### config.mk
export PLATFORM = asap7
export DESIGN_NAME = rpsc_rf_sequencer_flat
export DESIGN_NICKNAME = d
export VERILOG_FILES = /design/src/rtl/rpsc_rf_sequencer_if.sv /design/src/rtl/rpsc_rf_sequencer.sv /design/src/flat_wrapper.sv
export SDC_FILE = /design/constraint.sdc
export NUM_CORES = 1
export LEC_CHECK = 0
export BUFFER_PORTS_ARGS = -buffer_cell BUFx2_ASAP7_75t_R
export CAP_MARGIN = 20
export CORE_ASPECT_RATIO = 0.7
export CORE_MARGIN = 0.75
export CORE_UTILIZATION = 45
export CORNER = BC
export DETAILED_ROUTE_END_ITERATION = 12
export PLACE_DENSITY = 0.66
export SYNTH_ARGS = -nofsm -noshare
export SYNTH_HDL_FRONTEND = slang
export SYNTH_SLANG_ARGS = --single-unit
### constraint.sdc
# times in ps, capacitances in fF
create_clock -name clk -period 460 [get_ports clk]
set_input_delay 23 -clock clk [delete_from_list [all_inputs] [get_ports clk]]
set_output_delay 23 -clock clk [all_outputs]
set_load 2 [all_outputs]
### src/rtl/rpsc_rf_sequencer_if.sv
// Status inputs and command outputs of the RF turn-on sequencer.
// RPSC_SEQ_FAULT_COUNT_EN adds the saturating fault_count output.
interface rpsc_rf_sequencer_if;
    logic       g2_on_perm;
    logic       g2_on;
    logic       dr_amp_on_perm;
    logic       dr_amp_on;
    logic       rf_reduced_permitted;
    logic       rf_permitted;
    logic       ca_delay;
    logic       start_req;
    logic       stop_req;
    logic       fault_clr;
    logic       g2_on_cmd;
    logic       dr_amp_on_cmd;
    logic       rf_reduced_en;
    logic       rf_full_en;
    logic       fault;
    logic [2:0] fault_code;
    logic [2:0] state;
`ifdef RPSC_SEQ_FAULT_COUNT_EN
    logic [7:0] fault_count;

    modport master (
        output g2_on_perm, g2_on, dr_amp_on_perm, dr_amp_on, rf_reduced_permitted,
               rf_permitted, ca_delay, start_req, stop_req, fault_clr,
        input  g2_on_cmd, dr_amp_on_cmd, rf_reduced_en, rf_full_en, fault,
               fault_code, state, fault_count
    );
    modport slave (
        input  g2_on_perm, g2_on, dr_amp_on_perm, dr_amp_on, rf_reduced_permitted,
               rf_permitted, ca_delay, start_req, stop_req, fault_clr,
        output g2_on_cmd, dr_amp_on_cmd, rf_reduced_en, rf_full_en, fault,
               fault_code, state, fault_count
    );
`else
    modport master (
        output g2_on_perm, g2_on, dr_amp_on_perm, dr_amp_on, rf_reduced_permitted,
               rf_permitted, ca_delay, start_req, stop_req, fault_clr,
        input  g2_on_cmd, dr_amp_on_cmd, rf_reduced_en, rf_full_en, fault,
               fault_code, state
    );
    modport slave (
        input  g2_on_perm, g2_on, dr_amp_on_perm, dr_amp_on, rf_reduced_permitted,
               rf_permitted, ca_delay, start_req, stop_req, fault_clr,
        output g2_on_cmd, dr_amp_on_cmd, rf_reduced_en, rf_full_en, fault,
               fault_code, state
    );
`endif
endinterface

### src/rtl/rpsc_rf_sequencer.sv
// RF chain sequencer: G2 -> driver amp -> reduced RF -> full RF, with step timeouts and
// latched faults. Optional RPSC_SEQ_FAULT_COUNT_EN adds a saturating fault counter.
module rpsc_rf_sequencer #(
    parameter int STEP_TIMEOUT    = 1000,
    parameter int CA_DELAY_CYCLES = 5000,
    parameter int CNT_W           = 16
) (
    input logic                 clk,
    input logic                 reset,
    rpsc_rf_sequencer_if.slave  bus
);
    typedef enum logic [2:0] {
        S_IDLE = 3'd0, S_G2_RAMP = 3'd1, S_DRV_RAMP = 3'd2, S_RF_REDUCED = 3'd3,
        S_RF_FULL = 3'd4, S_SHUTDOWN = 3'd5, S_FAULT = 3'd6
    } state_t;

    localparam logic [CNT_W-1:0] TO_LAST = CNT_W'(STEP_TIMEOUT - 1);
    localparam logic [CNT_W-1:0] CA_LAST = CNT_W'(CA_DELAY_CYCLES - 1);

    state_t           st, nxt, adv_st;
    logic [CNT_W-1:0] cnt;
    logic [2:0]       nxt_code, perm_code, to_code;
    logic             adv, timeout, run_g2, run_dr;

    assign timeout = (cnt == TO_LAST);
    assign run_g2  = (st == S_G2_RAMP) || (st == S_DRV_RAMP) || (st == S_RF_REDUCED) || (st == S_RF_FULL);
    assign run_dr  = (st == S_DRV_RAMP) || (st == S_RF_REDUCED) || (st == S_RF_FULL);

    always_comb begin
        adv       = 1'b0;
        adv_st    = st;
        to_code   = 3'd0;
        perm_code = 3'd0;
        case (st)
            S_G2_RAMP:    begin adv = bus.g2_on && bus.dr_amp_on_perm; adv_st = S_DRV_RAMP; to_code = 3'd1; end
            S_DRV_RAMP:   begin adv = bus.dr_amp_on && bus.rf_reduced_permitted; adv_st = S_RF_REDUCED; to_code = 3'd2; end
            S_RF_REDUCED: begin adv = (cnt >= CA_LAST) && bus.ca_delay && bus.rf_permitted; adv_st = S_RF_FULL; end
            // Falling back to reduced RF is a normal step; the no-permit case is caught below.
            S_RF_FULL:    begin adv = !bus.rf_permitted; adv_st = S_RF_REDUCED; end
            default:      ;
        endcase
        // Lowest code wins when several permits drop together.
        if (run_g2 && !bus.g2_on_perm)                                          perm_code = 3'd3;
        else if (run_dr && !bus.dr_amp_on_perm)                                 perm_code = 3'd4;
        else if (st == S_RF_REDUCED && !bus.rf_reduced_permitted)               perm_code = 3'd6;
        else if (st == S_RF_FULL && !bus.rf_permitted && !bus.rf_reduced_permitted) perm_code = 3'd6;
    end

    always_comb begin
        nxt      = st;
        nxt_code = 3'd0;
        case (st)
            S_IDLE:
                if (bus.start_req && bus.g2_on_perm && !bus.stop_req) nxt = S_G2_RAMP;
            S_G2_RAMP, S_DRV_RAMP, S_RF_REDUCED, S_RF_FULL: begin
                if (perm_code != 3'd0) begin
                    nxt      = S_FAULT;
                    nxt_code = perm_code;
                end else if (to_code != 3'd0 && timeout && !adv) begin
                    nxt      = S_FAULT;
                    nxt_code = to_code;
                end else if (bus.stop_req) begin
                    nxt = S_SHUTDOWN;
                end else if (adv) begin
                    nxt = adv_st;
                end
            end
            S_SHUTDOWN:
                if (!bus.g2_on) nxt = S_IDLE;
                else if (timeout) begin
                    nxt      = S_FAULT;
                    nxt_code = 3'd5;
                end
            S_FAULT:
                if (bus.fault_clr && !bus.start_req) nxt = S_IDLE;
            default:
                nxt = S_IDLE;
        endcase
    end

    assign bus.state = st;

    always_ff @(posedge clk) begin
        if (reset) begin
            st                <= S_IDLE;
            cnt               <= '0;
            bus.g2_on_cmd     <= 1'b0;
            bus.dr_amp_on_cmd <= 1'b0;
            bus.rf_reduced_en <= 1'b0;
            bus.rf_full_en    <= 1'b0;
            bus.fault         <= 1'b0;
            bus.fault_code    <= 3'd0;
        end else begin
            st  <= nxt;
            cnt <= (nxt != st) ? '0 : ((&cnt) ? cnt : cnt + 1'b1);
            // In shutdown G2 stays enabled until the driver amp reports off, then stays off.
            bus.g2_on_cmd     <= (nxt == S_G2_RAMP) || (nxt == S_DRV_RAMP) || (nxt == S_RF_REDUCED) ||
                                 (nxt == S_RF_FULL) ||
                                 ((nxt == S_SHUTDOWN) && ((st != S_SHUTDOWN) || (bus.g2_on_cmd && bus.dr_amp_on)));
            bus.dr_amp_on_cmd <= (nxt == S_DRV_RAMP) || (nxt == S_RF_REDUCED) || (nxt == S_RF_FULL);
            bus.rf_reduced_en <= (nxt == S_RF_REDUCED);
            bus.rf_full_en    <= (nxt == S_RF_FULL);
            bus.fault         <= (nxt == S_FAULT);
            bus.fault_code    <= (nxt != S_FAULT) ? 3'd0 : ((st == S_FAULT) ? bus.fault_code : nxt_code);
        end
    end

`ifdef RPSC_SEQ_FAULT_COUNT_EN
    always_ff @(posedge clk) begin
        if (reset)
            bus.fault_count <= 8'd0;
        else if (nxt == S_FAULT && st != S_FAULT && bus.fault_count != 8'hFF)
            bus.fault_count <= bus.fault_count + 8'd1;
    end
`endif
endmodule

### src/flat_wrapper.sv
// flat-port wrapper written by rule: the top's interface ports become plain ports
module rpsc_rf_sequencer_flat 
#(
    parameter int STEP_TIMEOUT    = 1000,
    parameter int CA_DELAY_CYCLES = 5000,
    parameter int CNT_W           = 16
)
  (clk, reset, bus_g2_on_perm, bus_g2_on, bus_dr_amp_on_perm, bus_dr_amp_on, bus_rf_reduced_permitted, bus_rf_permitted, bus_ca_delay, bus_start_req, bus_stop_req, bus_fault_clr, bus_g2_on_cmd, bus_dr_amp_on_cmd, bus_rf_reduced_en, bus_rf_full_en, bus_fault, bus_fault_code, bus_state);
  rpsc_rf_sequencer_if bus_i ();
  input logic clk;
  input logic reset;
  input wire logic [$bits(bus_i.g2_on_perm)-1:0] bus_g2_on_perm;
  input wire logic [$bits(bus_i.g2_on)-1:0] bus_g2_on;
  input wire logic [$bits(bus_i.dr_amp_on_perm)-1:0] bus_dr_amp_on_perm;
  input wire logic [$bits(bus_i.dr_amp_on)-1:0] bus_dr_amp_on;
  input wire logic [$bits(bus_i.rf_reduced_permitted)-1:0] bus_rf_reduced_permitted;
  input wire logic [$bits(bus_i.rf_permitted)-1:0] bus_rf_permitted;
  input wire logic [$bits(bus_i.ca_delay)-1:0] bus_ca_delay;
  input wire logic [$bits(bus_i.start_req)-1:0] bus_start_req;
  input wire logic [$bits(bus_i.stop_req)-1:0] bus_stop_req;
  input wire logic [$bits(bus_i.fault_clr)-1:0] bus_fault_clr;
  output wire logic [$bits(bus_i.g2_on_cmd)-1:0] bus_g2_on_cmd;
  output wire logic [$bits(bus_i.dr_amp_on_cmd)-1:0] bus_dr_amp_on_cmd;
  output wire logic [$bits(bus_i.rf_reduced_en)-1:0] bus_rf_reduced_en;
  output wire logic [$bits(bus_i.rf_full_en)-1:0] bus_rf_full_en;
  output wire logic [$bits(bus_i.fault)-1:0] bus_fault;
  output wire logic [$bits(bus_i.fault_code)-1:0] bus_fault_code;
  output wire logic [$bits(bus_i.state)-1:0] bus_state;
  assign bus_i.g2_on_perm = bus_g2_on_perm;
  assign bus_i.g2_on = bus_g2_on;
  assign bus_i.dr_amp_on_perm = bus_dr_amp_on_perm;
  assign bus_i.dr_amp_on = bus_dr_amp_on;
  assign bus_i.rf_reduced_permitted = bus_rf_reduced_permitted;
  assign bus_i.rf_permitted = bus_rf_permitted;
  assign bus_i.ca_delay = bus_ca_delay;
  assign bus_i.start_req = bus_start_req;
  assign bus_i.stop_req = bus_stop_req;
  assign bus_i.fault_clr = bus_fault_clr;
  assign bus_g2_on_cmd = bus_i.g2_on_cmd;
  assign bus_dr_amp_on_cmd = bus_i.dr_amp_on_cmd;
  assign bus_rf_reduced_en = bus_i.rf_reduced_en;
  assign bus_rf_full_en = bus_i.rf_full_en;
  assign bus_fault = bus_i.fault;
  assign bus_fault_code = bus_i.fault_code;
  assign bus_state = bus_i.state;
  rpsc_rf_sequencer #(.STEP_TIMEOUT(STEP_TIMEOUT), .CA_DELAY_CYCLES(CA_DELAY_CYCLES), .CNT_W(CNT_W)) u_core (.clk(clk), .reset(reset), .bus(bus_i));
endmodule
* Yosys cells after proc, flatten, opt, wreduce, memory -nomap -nowiden
Cells that the tools add are included.
Operators by class: $lt $le $gt $ge 1, mux-type cells 21, divide/modulo/power cells 0, shift operators 0, bitwise gates (word level) 0, add/sub/neg operators 1, $mul 0, equality and inequality tests 16, reduce and logical (&&, ||, !) cells 43
Operators by type and width (number):
- $mux W3 | 15
- $eq A3 B3 Y1 const B | 6
- $add A16 B1 Y16 const B | 1
- $eq A16 B10 Y1 const B | 1
- $ge A16 B13 Y1 const B | 1
- $logic_and A1 B1 Y1 | 16
- $reduce_and A16 Y1 | 1
- $eq A3 B2 Y1 const B | 4
- $logic_or A1 B1 Y1 | 12
- $pmux W3 S4 | 1
- $pmux W3 S3 | 1
- $logic_not A1 Y1 | 7
- $eq A3 B1 Y1 const B | 2
- $ne A3 B3 Y1 const B | 2
- $pmux W3 S2 | 1
- $reduce_bool A3 Y1 | 2
- $reduce_or A2 Y1 | 3
- $pmux W1 S4 | 1
- $pmux W2 S2 | 1
- $reduce_or A4 Y1 | 1
- $logic_not A3 Y1 | 1
- $ne A3 B3 Y1 | 1
- $mux W2 | 1
Storage, ports and cells: logic and storage cells 90, bits in writable memories 0, bits of input ports 12, output and inout port bits 11, register bits 27, ROM bits 0, latch bits 0, memories 0

* Longest topological paths before layout
Gate-level depths: netlist (run 1).
depth in word-level cells 15, gate-level depth with buffers 10, gate-level depth less buffers 8

* Worst setup path before layout (run 1)
Ideal clock, no wire load.
kind register to register, start register u_core.cnt[1], end register u_core.cnt[2], data required time 444.9 ps, path buffers 1, clock period less this slack 273.9 ps, data arrival time 258.8 ps, setup time 15.1 ps, cell stages (with the launch flop) 10, slack 186.1 ps, cell sequence DFFHQNx1 > OR4x1 > OR4x1 > OR3x1 > NOR3x1 > OR4x2 > OA21x2 > AND5x2 > BUFx3 > AND3x4
Between the ends: cells in the longest elaborated chain, start to end 11, elaborated cells between the ends (all ways) 19, classes of those cells 1 x add/sub; 1 x order compare; 2 x eq/ne; 8 x mux; 7 x reduce/logical
Ends and longest elaborated chain:
- start, declared | line rpsc_rf_sequencer.sv:21 | logic [CNT_W-1:0] cnt;
- start signal, assigned | line rpsc_rf_sequencer.sv:95 | cnt <= (nxt != st) ? '0 : ((&cnt) ? cnt : cnt + 1'b1);
- $ge A16 B13 Y1 | line rpsc_rf_sequencer.sv:37 | S_RF_REDUCED: begin adv = (cnt >= CA_LAST) && bus.ca_delay && bus.rf_permitted; adv_st = S_RF_FULL; end
- $logic_and A1 B1 Y1 (2 in a row) | line rpsc_rf_sequencer.sv:37
- $pmux W1 S4 | line rpsc_rf_sequencer.sv:34 | case (st)
- $mux W3 or $logic_not A1 Y1 (tied branches) | line rpsc_rf_sequencer.sv:64, rpsc_rf_sequencer.sv:59
- $mux W3 or $logic_and A1 B1 Y1 (tied branches) | line rpsc_rf_sequencer.sv:62, rpsc_rf_sequencer.sv:59
- $mux W3 | line rpsc_rf_sequencer.sv:59 | end else if (to_code != 3'd0 && timeout && !adv) begin
- $mux W3 | line rpsc_rf_sequencer.sv:56 | if (perm_code != 3'd0) begin
- $pmux W3 S4 | line rpsc_rf_sequencer.sv:52 | case (st)
- $ne A3 B3 Y1 | line rpsc_rf_sequencer.sv:95
- $reduce_or A2 Y1 (no line)
Parallel ways exist; a longest one is shown, timed or not. A chain may end at the register's enable or synchronous reset.

* Final worst setup path (run 1)
start register u_core.st[2], in the netlist u_core.bus.state[2], end register u_core.cnt[13]
Between the ends: cells in the longest elaborated chain, start to end 12, elaborated cells between the ends (all ways) 42, classes of those cells 7 x eq/ne; 16 x mux; 19 x reduce/logical
Ends and longest elaborated chain:
- start, declared | line rpsc_rf_sequencer.sv:20 | state_t st, nxt, adv_st;
- start signal, assigned | line rpsc_rf_sequencer.sv:94 | st <= nxt;
- $eq A3 B3 Y1
- $logic_and A1 B1 Y1 (2 in a row) | line rpsc_rf_sequencer.sv:46 | else if (st == S_RF_FULL && !bus.rf_permitted && !bus.rf_reduced_permitted) perm_code = 3'd6;
- $mux W3 | line rpsc_rf_sequencer.sv:46
- $mux W3 | line rpsc_rf_sequencer.sv:45 | else if (st == S_RF_REDUCED && !bus.rf_reduced_permitted) perm_code = 3'd6;
- $mux W3 | line rpsc_rf_sequencer.sv:44 | else if (run_dr && !bus.dr_amp_on_perm) perm_code = 3'd4;
- $mux W3 | line rpsc_rf_sequencer.sv:43 | if (run_g2 && !bus.g2_on_perm) perm_code = 3'd3;
- $reduce_bool A3 Y1 | line rpsc_rf_sequencer.sv:56
- $mux W3 | line rpsc_rf_sequencer.sv:56
- $pmux W3 S4 | line rpsc_rf_sequencer.sv:52
- $ne A3 B3 Y1 (*) | line rpsc_rf_sequencer.sv:95
- $reduce_or A2 Y1 (no line) (*)
Mark *: on every way between the ends. The rest lies on a longest branch, timed or not.

==> results of run 1 <==
## cell families (layout without fill, tap and decap cells)
group,count (synthesis),in the layout
AND/OR/NAND/NOR,100,100
AO/OA/AOI/OAI,39,39
XOR/XNOR,8,8
flip-flops,27,27
buffers and inverters,31,50
## routing by layer
| metal | wire length, um | up-vias |
|---|---|---|
| M4 | 44 | 17 |
| M5 | 7 | 0 |
| M6 | 0 | 0 |
| M7 | 0 | - |
| M2 | 228 | 957 |
| M1 | - | 760 |
| M3 | 180 | 126 |
## power groups by stage
stage                     clock [mW]  combinational (mW)  sequential (mW)
final                         0.0519              0.0386           0.0958
after detailed placement           0              0.0382           0.0992
after CTS                     0.0533              0.0384           0.0958
after floorplan                    0              0.0338           0.0973
after global placement             0              0.0384           0.0992
after global routing          0.0555              0.0401           0.0961
## placed cells by master (no fill, tap or decap), drive strengths merged, types with 3 or more instances in the layout
master / Yosys / routed
OA211: 4 / 4
OR4: 8 / 8
OR5: 4 / 4
OR2: 6 / 6
INV: 24 / 24
NOR2: 7 / 7
AND4: 4 / 4
AND2: 16 / 16
BUF: 7 / 26
AND3: 14 / 14
AND5: 3 / 3
OAI21: 7 / 7
NAND2: 16 / 16
OA21: 11 / 11
DFFHQN: 27 / 27
XOR2: 7 / 7
AO21: 7 / 7
OR3: 20 / 20
## registers in the layout (all words and copies together), names as in the netlist
| name | cells |
|---|---|
| u_core.bus.state | 3 |
| u_core.bus.fault_code | 3 |
| u_core.cnt | 16 |
| u_core.bus.fault | 1 |
| u_core.bus.dr_amp_on_cmd | 1 |
| u_core.bus.g2_on_cmd | 1 |
| u_core.bus.rf_full_en | 1 |
| u_core.bus.rf_reduced_en | 1 |
## cell type report
cell class,instances,area [um^2],area share [%]
Clock buffer,4,0.4520,1.598
Tap cell,46,1.341,4.742
Multi-Input combinational cell,147,15.91,56.24
Timing Repair Buffer,22,1.604,5.670
Inverter,24,1.108,3.918
Sequential cell,27,7.873,27.84
## critical path, delay by kind of cell, from the launching register on
family	cells	cell delay, ps
simple gates	4	110
compound gates	3	80
flops	1	76
buf+inv	1	30
## final timing paths
| check | end | slack, ps | cells after the start |
|---|---|---|---|
| worst max-delay path | u_core.cnt[13] | 158 | 8 |
| worst min-delay path | u_core.bus.state[1] | 3 | 3 |
| worst max register to register | u_core.cnt[13] | 158 | 8 |
| worst min register to register | u_core.bus.fault_code[1] | 44 | 1 |
## per-stage QoR
step,utilization (%),cell area [um^2]
finish,50.81,28.29
floorplan,-,25.46
CTS,50.81,28.29
detailed placement,50.00,27.83
global placement,50.00,27.83
global route,50.81,28.29
==> qor.csv, run 1 <==
stage;metric;value;unit
run;max-cap-violations;0;
clock_network;clockBufferDepth;2;
logic_synthesis;avgSynthCellArea;0.1242;um^2
route;wl_per_cell;1.711;um
logic_synthesis;synth_area;25.46;um^2
sta;rsz0062_at_grt;false;
floorplanning;core_area;55.67;um^2
logic_synthesis;synth_area_leaders;DFFHQNx1, OR3x1, AND2x2;
sta;post-route-min-period;301.5;ps
logic_synthesis;synthXorXnorAreaFrac;5.040;%
pwr;netSwitchingFraction;27.72;%
sta;fin_setup_tns;0;ps
sta;clock_skew;3.219;ps
global_route;grt_use_m2;20.19;%
logic_synthesis;synth_compound_area_share;18.61;%
route;drtAntennaViolNets;0;
worst_setup_path;crit_chain;INVx2, AND3x1, OA21x2, NOR3x1, OR4x2, OA21x2, AND5x2, OA211x2;
logic_synthesis;synth_top_area_cell;DFFHQNx1;
clock_network;cts_root_buf;BUFx2;
clock_network;cts_hold_buf;0;
clock_network;htreeDepth;1;
worst_setup_path;critPathLaunch;u_core.bus.state[2];
floorplanning;die-area;81.73;um^2
clock_network;ctsResizeCount;0;
logic_synthesis;synth_comb_area_leader;simple AND/OR/NAND/NOR gates;
logic_synthesis;ys.flop_type;DFFHQNx1;
worst_setup_path;worstPathRequired;501;ps
place;place_ws;157.3;ps
min_path;hp-class;in -> reg;
pwr;powerDensity;6585;nW/um^2
worst_setup_path;worstPathArrival;343;ps
sta;hold_violations;0;
logic_synthesis;ys_seq_area_share;30.93;%
route;drt_first_iter_violations;29;
global_route;grt-busiest-layer;M2;
worst_setup_path;cp_common_cell;OA21x2;
sta;worst_hold_slack;3.024;ps
logic_synthesis;synth_fa_ha_area_share;0;%
finish;nNetsFinal;237;
logic_synthesis;netlist-cell-type-count;35;
floorplanning;io_pins;23;
pwr;power_switching;51.63;uW
worst_setup_path;critPathKind;reg -> reg;
global_route;track_usage;7.300;%
place;dp_cells;266;
logic_synthesis;synth-simple-area-share;38.83;%
finish;final_cells;270;
logic_synthesis;synth_common_cells;DFFHQNx1, INVx1, OR3x1;
sta;slew_headroom;71.66;%
floorplanning;initial_core_util;45.73;%
pwr;p_int;134.6;uW
route;drcViolationCount;0;
sta;worstMarginPinSlew;90.69;ps
route;dr_total_vias;1860;
clock_network;cts_tree;done;
min_path;hold_start;reset;
route;routed_wl;462;um
worst_setup_path;crit_path_max_incr_delay;76;ps
clock_network;clkTransAtPathRegs;34;ps
sta;fmax;3316;MHz
global_route;grt_max_degree;17;
logic_synthesis;synth.most_common_cell;DFFHQNx1;
finish;final_layout_size_suffix_gt1_share;37.05;%
pwr;ir_drop;2.117;mV
logic_synthesis;ys_async_sr_fraction;0;%
pwr;total_power;186.3;uW
sta;setup-violations-final;0;
logic_synthesis;synth_top_area_share;30.93;%
clock_network;cts_sinks;27;
place;place_hpwl;369.4;um
pwr;combPwrFrac;20.7;%
place;numPortBuffers;22;
clock_network;cts_buffers;3;
pwr;p_leak;17.89;nW
global_route;gr-usage-m4;2.525;%
sta;layout_setup_ws;158.5;ps
logic_synthesis;yosysWarnings;1;
pwr;clkPwrFrac;27.9;%
global_route;gr-total-overflow;0;
clock_network;cts_post_setup_buffers_inserted;0;
clock_network;insertion_delay;38;ps
worst_setup_path;crit_fanout;16;
global_route;m3_usage;11.75;%
worst_setup_path;cp-start-kind;register;
global_route;grt_pass1_vias;1624;
floorplanning;die_y;7.792;um
finish;areaGrowthSynthToFinish;11.11;%
global_route;grt_pass1_wl;762;um
finish;n_fill_cell;315;
finish;antenna_cells;0;
worst_setup_path;r2r-start;u_core.bus.state[2];
sta;report.final.slew_viol_count;0;
logic_synthesis;synth_cells;205;
logic_synthesis;mappedNetlistNets;217;
route;drt_first_pass_iters;4;
floorplanning;num_rows;23;
pwr;p_seq_share;51.4;%
route;via_per_inst;6.889;
sta;period_share;65.55;%
run_status;status;complete, no violations;
floorplanning;die_width;10.49;um
logic_synthesis;ys_ff_latch;27;
worst_setup_path;slowest_stage;DFFHQNx1;
worst_setup_path;worstSetupEndpointType;register;
place;gp_congestion;0.5907;
Note: power is estimated with default switching activity, not from simulation.
==> inputs of run 2 (changes only) <==
PLACE_DENSITY = 0.68   (was 0.66)
clock period = 260 ps   (was 460 ps; I/O delays follow)
==> qor.csv, run 2 (synthesized netlist as in run 1, its figures left out) <==
stage;metric;value;unit;change
finish;areaGrowthSynthToFinish;32.53;%;was 11.11%
run;max-cap-violations;0;;unchanged
run_status;status;finished, violations left;;was complete, no violations
global_route;grt_max_degree;15;;was 17
clock_network;clockBufferDepth;2;;unchanged
finish;multiInputGateArea;16.29;um^2;was 15.91 um^2
sta;worst_hold_slack;7.854;ps;was 3.024 ps
sta;period_share;102.7;%;was 65.55%
run_status;violations;setup timing;;
sta;layout_setup_ws;-6.954;ps;was 158.5 ps
finish;layout_commonest_cell;BUFx3;;was DFFHQNx1
finish;largest_reg_flops;16;;unchanged
route;dr_wl_m3;228;um;was 180 um
route;wl_m4;66;um;was 44 um
route;drcViolationCount;0;;unchanged
route;drt_first_pass_iters;4;;unchanged
route;dr_total_vias;2211;;was 1860
worst_setup_path;cp_common_cell;OR3x1;;was OA21x2
clock_network;cts_root_buf;BUFx2;;unchanged
sta;post-route-min-period;267.0;ps;was 301.5 ps
route;wl_per_cell;1.713;um;was 1.711 um
place;post_dp_cell_area;31.80;um^2;was 27.83 um^2
finish;nNetsFinal;295;;was 237
sta;slew_headroom;89.22;%;was 71.66%
clock_network;clkTransAtPathRegs;34;ps;about the same
place;gp_congestion;0.6015;;was 0.5907
route;via_per_inst;6.741;;was 6.889
finish;n_fill_cell;302;;was 315
worst_setup_path;crit_fanout;4;;was 16
route;drt-m2-wl;256;um;was 228 um
worst_setup_path;crit_path_max_incr_delay;49;ps;was 76 ps
clock_network;cts_tree;done;;unchanged
worst_setup_path;cp-start-kind;register;;unchanged
floorplanning;die-area;81.73;um^2;unchanged
route;drt_first_iter_violations;16;;was 29
floorplanning;core_area;55.67;um^2;unchanged
floorplanning;io_pins;23;;unchanged
pwr;ir_drop;4.356;mV;was 2.117 mV
finish;top_register;u_core.cnt;;unchanged
sta;setup-violations-final;6;;was 0
finish;fin_area;33.74;um^2;was 28.29 um^2
sta;hold_violations;0;;unchanged
min_path;hp-class;in -> reg;;unchanged
worst_setup_path;slowest_stage;DFFHQNx1;;unchanged
worst_setup_path;crit_chain;OR4x1, OR4x1, OR3x1, OR3x1, OA211x2, OR3x1, OR3x2, AOI221x1;;was INVx2, AND3x1, OA21x2, NOR3x1, OR4x2, OA21x2, AND5x2, OA211x2
global_route;grt_pass1_vias;1899;;was 1624
worst_setup_path;worstPathRequired;290;ps;was 501 ps
pwr;p_leak;26.45;nW;was 17.89 nW
clock_network;insertion_delay;38;ps;about the same
clock_network;htreeDepth;1;;unchanged
floorplanning;die_y;7.792;um;unchanged
clock_network;cts_buffers;3;;unchanged
sta;worstMarginPinSlew;34.49;ps;was 90.69 ps
worst_setup_path;worstPathArrival;297;ps;was 343 ps
route;routed_wl;562;um;was 462 um
floorplanning;initial_core_util;45.73;%;unchanged
clock_network;cts_sinks;27;;unchanged
finish;final_layout_size_suffix_gt1_share;51.77;%;was 37.05%
global_route;grt_pass1_wl;886;um;was 762 um
sta;report.final.slew_viol_count;0;;unchanged
pwr;powerDensity;9850;nW/um^2;was 6585 nW/um^2
global_route;gr-total-overflow;0;;unchanged
sta;clock_skew;2.839;ps;was 3.219 ps
finish;register_area;7.902;um^2;was 7.873 um^2
floorplanning;die_width;10.49;um;unchanged
worst_setup_path;critPathKind;reg -> reg;;unchanged
place;place_hpwl;416.3;um;was 369.4 um
place;place_ws;-9.210;ps;was 157.3 ps
global_route;track_usage;8.651;%;was 7.300%
route;drtAntennaViolNets;0;;unchanged
finish;final_cell_mix;BUFx3, BUFx2, DFFHQNx1;;was DFFHQNx1, BUFx2, INVx1
place;numPortBuffers;22;;unchanged
sta;rsz0062_at_grt;true;;was false
worst_setup_path;worstSetupEndpointType;register;;unchanged
finish;antenna_cells;0;;unchanged
floorplanning;num_rows;23;;unchanged
sta;fmax;3746;MHz;was 3316 MHz
finish;fin_util;60.61;%;was 50.81%
-- run 2: repair_timing --
item	in CTS	in global routing
endpoints found under the setup margin	13	21
hold endpoints to repair	3	0
cloned	1	0
pin swaps	14	8
setup buffers	7	6
resized for setup	5	5
hold buffers	1	0
-- run 2: layout make-up --
cell class,count,area share [%]
Multi-Input combinational cell,148,48.27
Sequential cell,27,23.42
Timing Repair Buffer,79,20.18
Tap cell,46,3.976
Inverter,24,3.284
Clock buffer,4,0.8643
-- run 2: final timing paths --
| check | from | end | slack [ps] | depth (start not counted) |
|---|---|---|---|---|
| worst min register to register | u_core.bus.fault_code[0] | u_core.bus.fault_code[0] | 45 | 1 |
| worst min-delay path | bus_g2_on_perm | u_core.bus.fault_code[2] | 8 | 4 |
| worst max-delay path | u_core.cnt[9] | u_core.bus.fault_code[1] | -7 | 8 |
| worst max register to register | u_core.cnt[9] | u_core.bus.fault_code[1] | -7 | 8 |
-- run 2: stage by stage --
| stage | TNS (ps) | total power, mW | instances |
|---|---|---|---|
| final | -17.38 | 0.3323 | 328 |
| after floorplan | -54.55 | 0.2332 | 205 |
| after detailed placement | -48.89 | 0.2580 | 310 |
| after global routing | -114.2 | 0.3416 | 328 |
| after global placement | -23.82 | 0.2577 | 310 |
| after CTS | -16.64 | 0.3314 | 322 |
-- run 2: worst max-delay path: cells and delay by family (launching register included) --
kind               cells  cell delay [ps]
AOI/OAI and AO/OA      2               41
and+or+nand+nor        6              167
DFF                    1               49
-- run 2: where the power goes --
group          total [mW]  internal, mW  leakage, nW  switching [mW]
sequential          0.166         0.163         4.53         0.00294
clock              0.0700        0.0208        0.174          0.0492
combinational      0.0961        0.0509         21.7          0.0452
total               0.332         0.235         26.4          0.0974
-- run 2: routing by layer --
| layer | vias up | part of all wire (%) | global-route usage (%) |
|---|---|---|---|
| M2 | 1171 | 46 | 23.15 |
| M5 | 0 | 1.8 | 1.625 |
| M3 | 145 | 41 | 14.76 |
| M7 | - | 0 | 0 |
| M4 | 15 | 12 | 2.624 |
| M6 | 0 | 0 | 0 |
| M1 | 880 | - | - |
==> inputs of run 3 (changes only) <==
SETUP_SLACK_MARGIN = 15.0   (was not set)
==> qor.csv, run 3 (synthesized netlist as in run 1, its figures left out) <==
stage;metric;value;unit;change
sta;rsz0062_at_grt;true;;unchanged
pwr;powerDensity;9595;nW/um^2;was 9850 nW/um^2
finish;layout_commonest_cell;BUFx3;;unchanged
floorplanning;io_pins;23;;unchanged
finish;final_cell_mix;BUFx3, BUFx2, DFFHQNx1;;unchanged
clock_network;clkTransAtPathRegs;35;ps;was 34 ps
finish;final_layout_size_suffix_gt1_share;52.23;%;was 51.77%
sta;report.final.slew_viol_count;0;;unchanged
global_route;grt_pass1_wl;903;um;was 886 um
run_status;status;finished, violations left;;unchanged
clock_network;cts_sinks;27;;unchanged
global_route;grt_max_degree;15;;unchanged
run_status;violations;setup timing;;unchanged
route;drtAntennaViolNets;0;;unchanged
clock_network;cts_buffers;3;;unchanged
worst_setup_path;critPathKind;reg -> reg;;unchanged
clock_network;htreeDepth;1;;unchanged
sta;setup-violations-final;8;;was 6
global_route;gr-total-overflow;0;;unchanged
pwr;ir_drop;4.113;mV;was 4.356 mV
route;drt_first_pass_iters;2;;was 4
sta;slew_headroom;89.12;%;was 89.22%
worst_setup_path;worstSetupEndpointType;register;;unchanged
global_route;track_usage;8.729;%;was 8.651%
min_path;min_path_cells;4;;unchanged
place;post_dp_cell_area;31.92;um^2;was 31.80 um^2
finish;nNetsFinal;304;;was 295
sta;period_share;103.8;%;was 102.7%
worst_setup_path;crit_fanout;4;;unchanged
pwr;p_leak;28.25;nW;was 26.45 nW
sta;fin_setup_tns;-32.40;ps;was -17.38 ps
worst_setup_path;crit_path_max_incr_delay;47;ps;was 49 ps
route;via_per_inst;6.466;;was 6.741
floorplanning;die_y;7.792;um;unchanged
sta;clock_skew;4.320;ps;was 2.839 ps
route;dr_total_vias;2179;;was 2211
finish;largest_reg_flops;16;;unchanged
route;wl_per_cell;1.668;um;was 1.713 um
floorplanning;die_width;10.49;um;unchanged
clock_network;insertion_delay;39;ps;was 38 ps
clock_network;cts_tree;done;;unchanged
worst_setup_path;crit_chain;OR4x1, OR4x1, OR3x1, OR3x1, OA211x2, OR3x1, OR3x2, AOI221x1;;unchanged
global_route;grt_pass1_vias;1893;;was 1899
worst_setup_path;cp.depth;8;;unchanged
worst_setup_path;slowest_stage;DFFHQNx1;;unchanged
sta;layout_setup_ws;-9.818;ps;was -6.954 ps
min_path;hp-class;in -> reg;;unchanged
worst_setup_path;cp-start-kind;register;;unchanged
floorplanning;core_area;55.67;um^2;unchanged
sta;hold_violations;0;;unchanged
clock_network;clockBufferDepth;2;;unchanged
sta;worstMarginPinSlew;34.81;ps;was 34.49 ps
finish;top_register;u_core.cnt;;unchanged
floorplanning;initial_core_util;45.73;%;unchanged
floorplanning;num_rows;23;;unchanged
finish;fin_area;34.67;um^2;was 33.74 um^2
place;gp_congestion;0.5839;;was 0.6015
worst_setup_path;worstPathRequired;287;ps;was 290 ps
route;drt_first_iter_violations;18;;was 16
floorplanning;die-area;81.73;um^2;unchanged
sta;fmax;3706;MHz;was 3746 MHz
sta;post-route-min-period;269.8;ps;was 267.0 ps
place;numPortBuffers;22;;unchanged
finish;areaGrowthSynthToFinish;36.20;%;was 32.53%
worst_setup_path;cp_common_cell;OR3x1;;unchanged
finish;n_fill_cell;286;;was 302
run;max-cap-violations;0;;unchanged
pwr;total_power;332.7;uW;was 332.3 uW
worst_setup_path;reg2reg_depth;8;;unchanged
route;drcViolationCount;0;;unchanged
place;place_hpwl;412.8;um;was 416.3 um
clock_network;cts_root_buf;BUFx2;;unchanged
route;routed_wl;562;um;unchanged
worst_setup_path;cp_top_family;simple AND/OR/NAND/NOR gates;;unchanged
finish;antenna_cells;0;;unchanged
worst_setup_path;worstPathArrival;297;ps;about the same
worst_setup_path;path_buf_inv;0;;unchanged
## run 3: final timing paths
path                                          startpoint  slack, ps                       end
worst min register to register  u_core.bus.fault_code[0]         44  u_core.bus.fault_code[0]
worst max register to register             u_core.cnt[0]        -10  u_core.bus.fault_code[1]
worst max-delay path                       u_core.cnt[0]        -10  u_core.bus.fault_code[1]
worst min-delay path                      bus_g2_on_perm          9  u_core.bus.fault_code[2]
## run 3: routing by layer
| layer | vias to the layer above | wire (um) | track usage [%] |
|---|---|---|---|
| M3 | 129 | 234 | 14.55 |
| M5 | 0 | 9 | 1.517 |
| M6 | 0 | 0 | 0 |
| M7 | - | 0 | 0 |
| M2 | 1139 | 259 | 24.14 |
| M4 | 13 | 59 | 2.277 |
| M1 | 898 | - | - |
## run 3: power by group
group / internal (mW) / leakage, nW / switching [mW]
combinational: 0.0523 / 23.6 / 0.0458
clock: 0.0208 / 0.174 / 0.0481
sequential: 0.163 / 4.45 / 0.00254
## run 3: area by class of cell
cell class                      count  area, um^2  area share, %
Sequential cell                    27       7.873          22.71
Clock buffer                        4      0.2916         0.8410
Inverter                           24       1.123          3.238
Multi-Input combinational cell    148       16.27          46.93
Timing Repair Buffer               88       7.771          22.41
Tap cell                           46       1.341          3.869
## run 3: per-stage QoR
stage,std cells,hold slack [ps],utilization (%),worst slack (ps)
4_1_cts,328,8.075,60.63,-2.988
2_1_floorplan,205,21.11,-,-8.369
3_3_place_gp,310,42.06,57.33,-3.268
6_report,337,8.726,62.28,-9.818
5_1_grt,337,8.421,62.28,-13.55
3_5_place_dp,310,42.11,57.33,-5.617
## run 3: worst reg2reg max path: cells and delay by family (launching register included)
family	cells	stage delay (ps)
AO/OA/AOI/OAI	2	43
flip-flops	1	47
AND/OR/NAND/NOR	6	170
## run 3: timing repair
| action | CTS | global route |
|---|---|---|
| endpoints found under the setup margin | 21 | 24 |
| gates cloned | 1 | 0 |
| endpoints found under the hold margin | 1 | 0 |
| setup buffers | 12 | 9 |
| gates resized for setup | 3 | 2 |
| pin swaps | 25 | 16 |
| hold buffers | 1 | 0 |
